[config.mk]
export PLATFORM = asap7
export DESIGN_NAME = bitop_arbiter
export DESIGN_NICKNAME = d
export VERILOG_FILES = /design/src/rtl/bitop_arbiter.sv
export SDC_FILE = /design/constraint.sdc
export NUM_CORES = 1
export LEC_CHECK = 0
export ABC_AREA = 1
export BUFFER_PORTS_ARGS = -buffer_cell BUFx4_ASAP7_75t_R
export CAP_MARGIN = 0
export CELL_PAD_IN_SITES_DETAIL_PLACEMENT = 0
export CELL_PAD_IN_SITES_GLOBAL_PLACEMENT = 1
export CORE_ASPECT_RATIO = 0.75
export CORE_MARGIN = 1.2
export CORE_UTILIZATION = 41
export CORNER = BC
export CTS_BUF_LIST = BUFx4_ASAP7_75t_R BUFx8_ASAP7_75t_R BUFx16f_ASAP7_75t_R
export DETAILED_ROUTE_END_ITERATION = 7
export MAX_ROUTING_LAYER = M5
export PLACE_DENSITY_LB_ADDON = 0.1
export SETUP_SLACK_MARGIN = 2.0
export SLEW_MARGIN = 10
export SYNTH_ARGS = -nofsm -noshare
export SYNTH_HDL_FRONTEND = slang
export SYNTH_SLANG_ARGS = --single-unit
[constraint.sdc]
# times in ps, capacitances in fF
create_clock -name clk -period 310 [get_ports clk]
set_input_delay 62 -clock clk [delete_from_list [all_inputs] [get_ports clk]]
set_output_delay 62 -clock clk [all_outputs]
set_load 0.5 [all_outputs]
[src/rtl/bitop_arbiter.sv]
// Round-robin arbiter sharing one registered 4-bit bitwise logic unit
// (OR/AND/XOR/NOR) between four requesters.
module bitop_arbiter (
  input  logic        clk,
  input  logic        rst,
  input  logic [3:0]  req,
  input  logic [15:0] a_bus,
  input  logic [15:0] b_bus,
  input  logic [7:0]  op_bus,
  output logic [3:0]  grant,
  output logic        busy,
  output logic [3:0]  s,
  output logic        done,
  output logic [1:0]  done_id
);

  localparam int unsigned NREQ = 4;
  localparam int unsigned DW   = 4;
  localparam int unsigned OPW  = 2;
  localparam int unsigned IDW  = 2;

  typedef enum logic {IDLE, EXEC} state_t;

  state_t         state_q, state_d;
  logic [IDW-1:0] ptr_q, ptr_d;
  logic [DW-1:0]  opa_q, opa_d, opb_q, opb_d;
  logic [OPW-1:0] opc_q, opc_d;
  logic [IDW-1:0] id_q, id_d;
  logic [NREQ-1:0] grant_d;
  logic           busy_d, done_d;
  logic [DW-1:0]  s_d, res;
  logic [IDW-1:0] done_id_d;
  logic [IDW-1:0] win;
  logic           found;

  // Shared logic unit, fed only from the latched operands
  always_comb begin
    res = '0;
    case (opc_q)
      2'b00: res = opa_q | opb_q;
      2'b01: res = opa_q & opb_q;
      2'b10: res = opa_q ^ opb_q;
      2'b11: res = ~(opa_q | opb_q);
      default: res = '0;
    endcase
  end

  // First set request searched from ptr upward, wrapping mod 4
  always_comb begin
    win   = '0;
    found = 1'b0;
    for (int i = 0; i < NREQ; i++) begin
      if (!found && req[ptr_q + IDW'(i)]) begin
        found = 1'b1;
        win   = ptr_q + IDW'(i);
      end
    end
  end

  // Next-state and registered-output logic
  always_comb begin
    state_d   = state_q;
    ptr_d     = ptr_q;
    opa_d     = opa_q;
    opb_d     = opb_q;
    opc_d     = opc_q;
    id_d      = id_q;
    grant_d   = '0;
    busy_d    = 1'b0;
    done_d    = 1'b0;
    s_d       = s;
    done_id_d = done_id;
    case (state_q)
      IDLE: begin
        if (found) begin
          opa_d   = a_bus[{win, 2'b00} +: DW];
          opb_d   = b_bus[{win, 2'b00} +: DW];
          opc_d   = op_bus[{win, 1'b0} +: OPW];
          id_d    = win;
          grant_d = NREQ'(1) << win;
          busy_d  = 1'b1;
          ptr_d   = win + IDW'(1);
          state_d = EXEC;
        end
      end
      EXEC: begin
        s_d       = res;
        done_d    = 1'b1;
        done_id_d = id_q;
        state_d   = IDLE;
      end
      default: state_d = IDLE;
    endcase
  end

  always_ff @(posedge clk) begin
    if (rst) begin
      state_q <= IDLE;
      ptr_q   <= '0;
      opa_q   <= '0;
      opb_q   <= '0;
      opc_q   <= '0;
      id_q    <= '0;
      grant   <= '0;
      busy    <= 1'b0;
      s       <= '0;
      done    <= 1'b0;
      done_id <= '0;
    end else begin
      state_q <= state_d;
      ptr_q   <= ptr_d;
      opa_q   <= opa_d;
      opb_q   <= opb_d;
      opc_q   <= opc_d;
      id_q    <= id_d;
      grant   <= grant_d;
      busy    <= busy_d;
      s       <= s_d;
      done    <= done_d;
      done_id <= done_id_d;
    end
  end

endmodule

# --- Yosys cells after proc, flatten, opt, wreduce, memory -nomap -nowiden ---
# Index checks and enable logic that the tools add are counted.
op_classes:
  order_cmp: 4
  div: 0
  reduce_logical: 10
  bitwise_logic: 6
  shift: 4
  add_sub_neg: 4
  muxes: 20
  mul: 0
  eq_ne: 3
op_table:
  columns: ["cell", "n"]
  rows:
  - ["$shiftx 16x5->4", 2]
  - ["$pmux 4 s4", 1]
  - ["$lt 2x3->1 const B", 4]
  - ["$mux 1", 10]
  - ["$bmux 1 s2", 4]
  - ["$mux 2", 4]
  - ["$shiftx 8x4->2", 1]
  - ["$add 2x1->2 const B", 2]
  - ["$add 2x2->2 const B", 2]
  - ["$and 4x4->4", 1]
  - ["$eq 2x2->1 const B", 2]
  - ["$not 4->4", 1]
  - ["$or 4x4->4", 1]
  - ["$shl 1x2->4 const A", 1]
  - ["$xor 4x4->4", 1]
  - ["$logic_and 1x1->1", 3]
  - ["$logic_not 1->1", 3]
  - ["$reduce_or 3->1", 1]
  - ["$eq 2x1->1 const B", 1]
  - ["$logic_not 2->1", 1]
  - ["$not 1->1", 2]
  - ["$pmux 1 s2", 1]
  - ["$reduce_and 2->1", 1]
  - ["$reduce_or 2->1", 1]
totals:
  ramBits: 0
  mem_bits_ro: 0
  output_inout_bits: 12
  n_memories: 0
  latch_bits: 0
  ff_bits: 27

# --- Depth between registers and ports, before layout ---
# Gate-level depths: netlist of run 1.
logic_depth:
  depth_word: 14
  ltp_mapped: 13
  mapped_depth_nobuf: 11

# --- Least setup slack after synthesis of run 1 ---
# No wires, ideal clock.
synth_timing:
  path_type: "register to register"
  start: "reg ptr_q[0]"
  end: "reg opa_q[0]"
  setup_time_ps: 15.4
  path_slack_ps: 68.0
  n_path_buf: 1
  t_arrival_ps: 226.6
  synth_period_minus_slack_ps: 242.0
  stages_incl_launch_ff: 13
  path_cell_list: "DFFHQNx1 -> INVx2 -> NOR2x1 -> NOR2x2 -> NOR2x2 -> NOR2x1 -> NAND2x1 -> OAI21x1 -> OAI21x1 -> INVx3 -> BUFx6f -> OA21x2 -> OAI21x1"
synth_via:
  elab_chain_cells: 13
synth_lines:
  columns: ["item", "line_no", "rtl"]
  rows:
  - ["from (decl)", "25", "logic [IDW-1:0] ptr_q, ptr_d;"]
  - ["from (signal assigned)", "111", "ptr_q <= ptr_d;"]
  - ["branches (longest 13 deep; another with $add 2x1->2)", null, null]
  - ["to (signal assigned)", "112", "opa_q <= opa_d;"]
  - ["to (decl)", "26", "logic [DW-1:0] opa_q, opa_d, opb_q, opb_d;"]
# Several ways; the timed one is not identified. The select of a mux whose other input is x is not followed.
# A chain may end at the register's enable or synchronous reset.

# --- Worst setup path after layout of run 1 ---
layout_timing:
  start: "reg ptr_q[0]"
  end: "reg opc_q[1]"
layout_via:
  elab_chain_cells: 13
layout_lines:
  columns: ["item", "line_no", "rtl"]
  rows:
  - ["branches (longest 13 deep; another with $add 2x1->2)", null, null]
  - ["to (signal assigned)", "114", "opc_q <= opc_d;"]
  - ["to (decl)", "27", "logic [OPW-1:0] opc_q, opc_d;"]
# Several ways; the timed one is not identified. The select of a mux whose other input is x is not followed.

==> results of run 1 <==
-- kinds of logic (layout without fill, tap and decap cells) --
family | after synthesis | in the layout | synth area share
xor gates and xnor gates | 2 | 2 | 0.0119
DFF | 26 | 26 | 0.257
buffers and inverters | 48 | 103 | 0.103
AOI/OAI and AO/OA | 86 | 86 | 0.331
and+or+nand+nor | 94 | 94 | 0.297
-- cells in the final DEF, fill, tap and decap left out, types with 2 or more instances in the layout --
master and n:
OA21x2 9, AO21x1 9, BUFx4 60, BUFx3 4, NOR2x2 6, INVx2 2
NOR2x1 37, OAI21x1 34, INVx3 2, AND3x1 2, NAND2x1 37, AO32x1 5
AOI21x1 24, AND2x2 9, BUFx6f 2, AO22x1 3, INVx1 33, DFFHQNx1 26
-- cell type report --
class,instances,area (um2),area share
Timing Repair Buffer,63,6.46,0.177
Multi-Input combinational cell,182,18.9,0.518
Tap cell,52,1.52,0.0416
Clock inverter,1,0.0729,0.00200
Inverter,36,1.63,0.0448
Sequential cell,26,7.58,0.208
Clock buffer,3,0.306,0.00840
-- synth_stat cells (all sizes together), types with 2 or more instances --
cell / count / area, um2
OA21: 9 / 0.919
AND2: 9 / 0.787
NOR2: 43 / 4.11
DFFHQN: 26 / 7.58
AO32: 5 / 0.583
INV: 36 / 1.63
BUF: 12 / 1.40
AO22: 3 / 0.394
AOI21: 24 / 2.80
AND3: 2 / 0.175
AO21: 9 / 0.787
NAND2: 38 / 3.38
OAI21: 34 / 3.97
-- state kept, by name, summed over array words and instances (netlist names), 2 cells and up --
signal   count
ptr_q        2
opb_q        4
opc_q        2
opa_q        4
done_id      2
id_q         2
s            4
grant        4
-- how the worst min path moves through the flow --
stage / start / cells after the start / slack [ps] / endpoint
5_1_grt: rst / 2 / 39 / done$_SDFF_PP0_
4_1_cts: rst / 2 / 40 / done$_SDFF_PP0_
2_1_floorplan: s[0]$_SDFFE_PP0P_ / 2 / 42 / s[0]$_SDFFE_PP0P_
6_report: rst / 2 / 41 / done$_SDFF_PP0_
3_3_place_gp: s[0]$_SDFFE_PP0P_ / 2 / 43 / s[0]$_SDFFE_PP0P_
3_5_place_dp: s[3]$_SDFFE_PP0P_ / 2 / 43 / s[3]$_SDFFE_PP0P_
-- report_power, final --
part | switching, uW | leakage [uW] | total (uW) | internal (uW)
combinational | 418 | 0.0169 | 703 | 286
clock | 40.2 | 0.000277 | 65.5 | 25.2
sequential | 34.1 | 0.00421 | 238 | 204
-- metal layers --
metal  vias up  wire length, um
M1         931                -
M2        1111              304
M3         108              215
M4          24               62
M5           0               19
M6           0                0
M7           -                0
-- through the flow --
| stage | hold slack (ps) | instance area [um2] | std cells |
|---|---|---|---|
| after floorplan | 42.2 | 29.5 | 256 |
| after global placement | 42.9 | 36.1 | 359 |
| after detailed placement | 43.2 | 36.1 | 359 |
| after CTS | 40.0 | 36.5 | 363 |
| after global routing | 39.4 | 36.5 | 363 |
| final | 40.6 | 36.5 | 363 |
==> flow_metrics.tcl, run 1 <==
set metrics [dict create \
    ys_warn_count 1 \
    cts_root_buf "BUFx4" \
    rows 26 \
    finalWirelength_um 602 \
    min_path_type "input pin to flip-flop" \
    start_util 0.432 \
    worstPathMaxFanout 24 \
    cts.clk_slew.worst_paths_ps 21 \
    area_growth_pct 23.6 \
    fmax_ghz 3.75 \
    nNetsFinal 358 \
    ios 58 \
    end_kind "flip-flop" \
    grt_pass1_vias 2066 \
    avgSynthCellArea_um2 0.115 \
    grt_pass1_wl_um 1020 \
    path_delay_family "buffers and inverters" \
    rsz0062_at_grt "false" \
    busiest_layer "M2" \
    rr_startpoint "ptr_q[0]$_SDFFE_PP0P_" \
    num_vias 2174 \
    synth_ff_type "DFFHQNx1" \
    tightest_slew_ps 103 \
    die-area_um2 119 \
    die_h_um 9.75 \
    fin_ws_ps 43.2 \
    layout-drive-gt1-share 0.305 \
    rrSetupSlack_ps 43 \
    async_flop_share 0 \
    routed_via_density 5.99 \
    diodes 0 \
    hpwl_um 499 \
    use_m2 0.179 \
    final.period_utilization 0.861 \
    cp.arrival_ps 297 \
    fin_setup_tns_ps 0 \
    post-cts-setup-buffers 0 \
    track_usage 0.0837 \
    crit_chain "BUFx3, XOR2x1, OAI21x1, NAND2x2, NOR2x2, OAI21x1, BUFx3, NOR2x1, OAI21x1, NAND2x1, OAI21x1" \
    cp-endpoint "opc_q[1]$_SDFFE_PP0P_" \
    nFillCells 376 \
    path_depth 11 \
    synth.distinct_cells 26 \
    place_congestion 0.575 \
    final_hold_viol_count 0 \
    gr-usage-m3 0.0936 \
    place_ws_ps 40.6 \
    htreeDepth 1 \
    grt_use_m4 0.0298 \
    grt_max_degree 25 \
    fin_util 0.534 \
    layout_min_cycle_time_ps 267 \
    dr.first_iter.drc_count 52 \
    io_buffers 57 \
    ys_ff_latch 26 \
    crit_start "ptr_q[0]$_SDFFE_PP0P_" \
    ant_nets 0 \
    worstSetupPathType "flip-flop to flip-flop" \
    cts-buffers-inserted 3 \
    clk_latency_ps 40 \
    setup-violations-final 0 \
    cts-resized-gates 0 \
    clockBufferDepth 2 \
    hold_buffers 0 \
    cts_tree "done" \
    finalPower_uw 1010 \
    reg2reg_depth 11 \
    power_density_mw_per_mm2 27600 \
    slowest_delay_ps 44 \
    slowest_stage "DFFHQNx1" \
    wl_per_cell_um 1.66 \
    clock_skew_ps 1.79 \
    crit_top_cell "OAI21x1" \
    worstReg2RegEnd "opc_q[1]$_SDFFE_PP0P_" \
    path_buf_inv 2 \
    drc_errors 0 \
    grt_overflow 0 \
    coreArea_um2 68.2 \
    drtPass1Iterations 2 \
    netlist_area_um2 29.5 \
    irDropWorstVdd_v 0.00677 \
    die_x_um 12.2 \
    startpoint_type "flip-flop" \
    clock-sinks 26 \
    syn_nets 302 \
    p_leak_uw 0.0214 \
    slew_headroom 0.678 \
    netlist_instances 256 \
    seq_area_frac_synth 0.257 \
    drv_slew 0 \
    crit_required_ps 340 \
    drv_cap 0 \
    outcome "complete, no violations" \
]
No activity file was read; power rests on OpenSTA's default activity.
==> run 2, diff against run 1 <==
--- a/config.mk
+++ b/config.mk
@@ -5,16 +5,14 @@
 export SDC_FILE = /design/constraint.sdc
 export NUM_CORES = 1
 export LEC_CHECK = 0
-export ABC_AREA = 1
 export BUFFER_PORTS_ARGS = -buffer_cell BUFx4_ASAP7_75t_R
 export CAP_MARGIN = 0
 export CELL_PAD_IN_SITES_DETAIL_PLACEMENT = 0
 export CELL_PAD_IN_SITES_GLOBAL_PLACEMENT = 1
 export CORE_ASPECT_RATIO = 0.75
 export CORE_MARGIN = 1.2
-export CORE_UTILIZATION = 41
+export CORE_UTILIZATION = 40
 export CORNER = BC
-export CTS_BUF_LIST = BUFx4_ASAP7_75t_R BUFx8_ASAP7_75t_R BUFx16f_ASAP7_75t_R
 export DETAILED_ROUTE_END_ITERATION = 7
 export MAX_ROUTING_LAYER = M5
 export PLACE_DENSITY_LB_ADDON = 0.1
==> run 2 against run 1 <==
Hold slack lost 6.5 ps. Design area is 16% lower. Clock power down 9.5%. Total power decreased by 60%. Setup slack improved by 58 ps. First-iteration DRC count up 100%. Synthesized area fell by 18%. Non-clock buffer count decreased by 5. Sequential power decreased by 26%. Final cell count fell by 21%. Largest power group is now registers.
==> flow_metrics.tcl, run 2 <==
set metrics [dict create \
    wl_per_cell_um 1.88 \
    place_ws_ps 59.5 \
    clock-sinks 26 \
    die_h_um 9.12 \
    fin_setup_tns_ps 0 \
    min_path_type "input pin to flip-flop" \
    drv_cap 0 \
    cp.arrival_ps 246 \
    layout-drive-gt1-share 0.508 \
    hold_buffers 0 \
    dr.first_iter.drc_count 106 \
    clock_skew_ps 3.61 \
    regArea_um2 7.58 \
    drv_slew 0 \
    drc_errors 0 \
    fin_util 0.529 \
    multi_input_area_um2 13.9 \
    ys_ff_latch 26 \
    setup-violations-final 0 \
    nFillCells 299 \
    rsz0062_at_grt "false" \
    io_buffers 57 \
    grt_max_degree 31 \
    final_hold_viol_count 0 \
    final.period_utilization 0.673 \
    netlist_instances 189 \
    power_density_mw_per_mm2 13300 \
    end_kind "flip-flop" \
    nNetsFinal 287 \
    syn_nets 235 \
    crit_chain "BUFx4, OR4x1, AND3x2, OA31x2, AO221x1, AO22x2" \
    grt_overflow 0 \
    drtPass1Iterations 2 \
    post-cts-setup-buffers 0 \
    slowest_delay_ps 42 \
    slowest_stage "OA31x2" \
    rows 24 \
    grt_pass1_wl_um 851 \
    finalWirelength_um 540 \
    seq_area_frac_synth 0.315 \
    outcome "complete, no violations" \
    slew_headroom 0.759 \
    start_util 0.417 \
    clockBufferDepth 2 \
    track_usage 0.0819 \
    coreArea_um2 57.7 \
    synth.distinct_cells 28 \
    hpwl_um 445 \
    yosysMostFrequentCell "INVx1" \
    cts_tree "done" \
    worstSetupPathType "input pin to flip-flop" \
    irDropWorstVdd_v 0.00273 \
    ys_warn_count 1 \
    p_leak_uw 0.0180 \
    async_flop_share 0 \
    die-area_um2 104 \
    place_congestion 0.572 \
    diodes 0 \
    cts_root_buf "BUFx2" \
    mostFrequentLayoutCells "BUFx4, INVx1, DFFHQNx1" \
    startpoint_type "input pin" \
    synth_top_cell_by_area "DFFHQNx1" \
    fmax_ghz 4.80 \
    worstPathMaxFanout 30 \
    fin_ws_ps 101 \
    num_vias 2014 \
    crit_required_ps 347 \
    layout_min_cycle_time_ps 209 \
    htreeDepth 1 \
    avgSynthCellArea_um2 0.128 \
    tightest_slew_ps 77.1 \
    clk_latency_ps 37 \
    yosysTopAreaCellShare 0.315 \
    routed_via_density 6.99 \
    cts.clk_slew.worst_paths_ps 31 \
    synth_top_cells_by_count "INVx1, DFFHQNx1, AO221x1" \
    die_x_um 11.4 \
    cts-buffers-inserted 3 \
    ios 58 \
    ant_nets 0 \
    cts-resized-gates 0 \
    area_growth_pct 26.8 \
    placed_cell_area_um2 30.2 \
    synth_area_leaders "DFFHQNx1, AO221x1, AND2x2, OA211x2, AO22x2" \
    final_common_cell "BUFx4" \
    grt_pass1_vias 1815 \
    synth_ff_type "DFFHQNx1" \
    netlist_area_um2 24.1 \
    design_area_um2 30.6 \
]
## run 2: changes by cell type in the layout (fill, tap and decap cells not counted), sizes merged, moves of 5 or more
cell / change
OAI21: -33
AND2: +14
AO21: -8
OA21: -9
AND3: +11
AO22: +11
AOI21: -21
AO221: +24
NAND2: -31
NOR2: -41
OA211: +17
INV: -5
## run 2: layout make-up
| class | count | area share |
|---|---|---|
| Tap cell | 48 | 0.0458 |
| Clock buffer | 4 | 0.0110 |
| Multi-Input combinational cell | 120 | 0.455 |
| Sequential cell | 26 | 0.248 |
| Timing Repair Buffer | 58 | 0.193 |
| Inverter | 32 | 0.0468 |
## run 2: power breakdown
| group | internal [uW] | switching, uW | total, uW |
|---|---|---|---|
| sequential | 157 | 17.5 | 175 |
| combinational | 103 | 70.6 | 173 |
| clock | 21.0 | 38.3 | 59.3 |
## run 2: logic make-up (layout without fill, tap and decap cells)
logic type      after synthesis  after routing  share of synthesized area
simple gates                 54             54                      0.203
xor+xnor                      4              4                     0.0272
buf+inv                      43             94                      0.108
flops                        26             26                      0.315
compound gates               62             62                      0.347
## run 2: worst max-delay path: cells and delay by family
kind                   cells  cell delay [ps]
and+or+nand+nor            2               71
AOI/OAI and AO/OA          3               88
buffers and inverters      1               21
## run 2: final timing paths
path	start	end	slack, ps	cells past startpoint
setup reg to reg	ptr_q[1]$_SDFFE_PP0P_	opc_q[0]$_SDFFE_PP0P_	112	5
hold / removal	rst	s[3]$_SDFFE_PP0P_	34	2
setup / recovery	req[1]	opb_q[1]$_SDFFE_PP0P_	101	6
hold reg to reg	id_q[1]$_SDFFE_PP0P_	id_q[1]$_SDFFE_PP0P_	45	2
## run 2: through the flow
stage / power (uW) / hold WS [ps] / instances
after detailed placement: 353 / 43.6 / 284
after CTS: 408 / 33.8 / 288
final: 407 / 34.1 / 288
after global routing: 421 / 32.4 / 288
after global placement: 352 / 43.5 / 284
after floorplan: 316 / 41.8 / 189
## run 2: routing by layer
layer / share of wire / up-vias / routed length, um / track usage
M1: - / 792 / - / -
M2: 0.41 / 1059 / 224 / 0.158
M3: 0.42 / 128 / 229 / 0.102
M4: 0.098 / 35 / 53 / 0.0233
M5: 0.061 / 0 / 33 / 0.0294
M6: 0 / 0 / 0 / -
M7: 0 / - / 0 / -
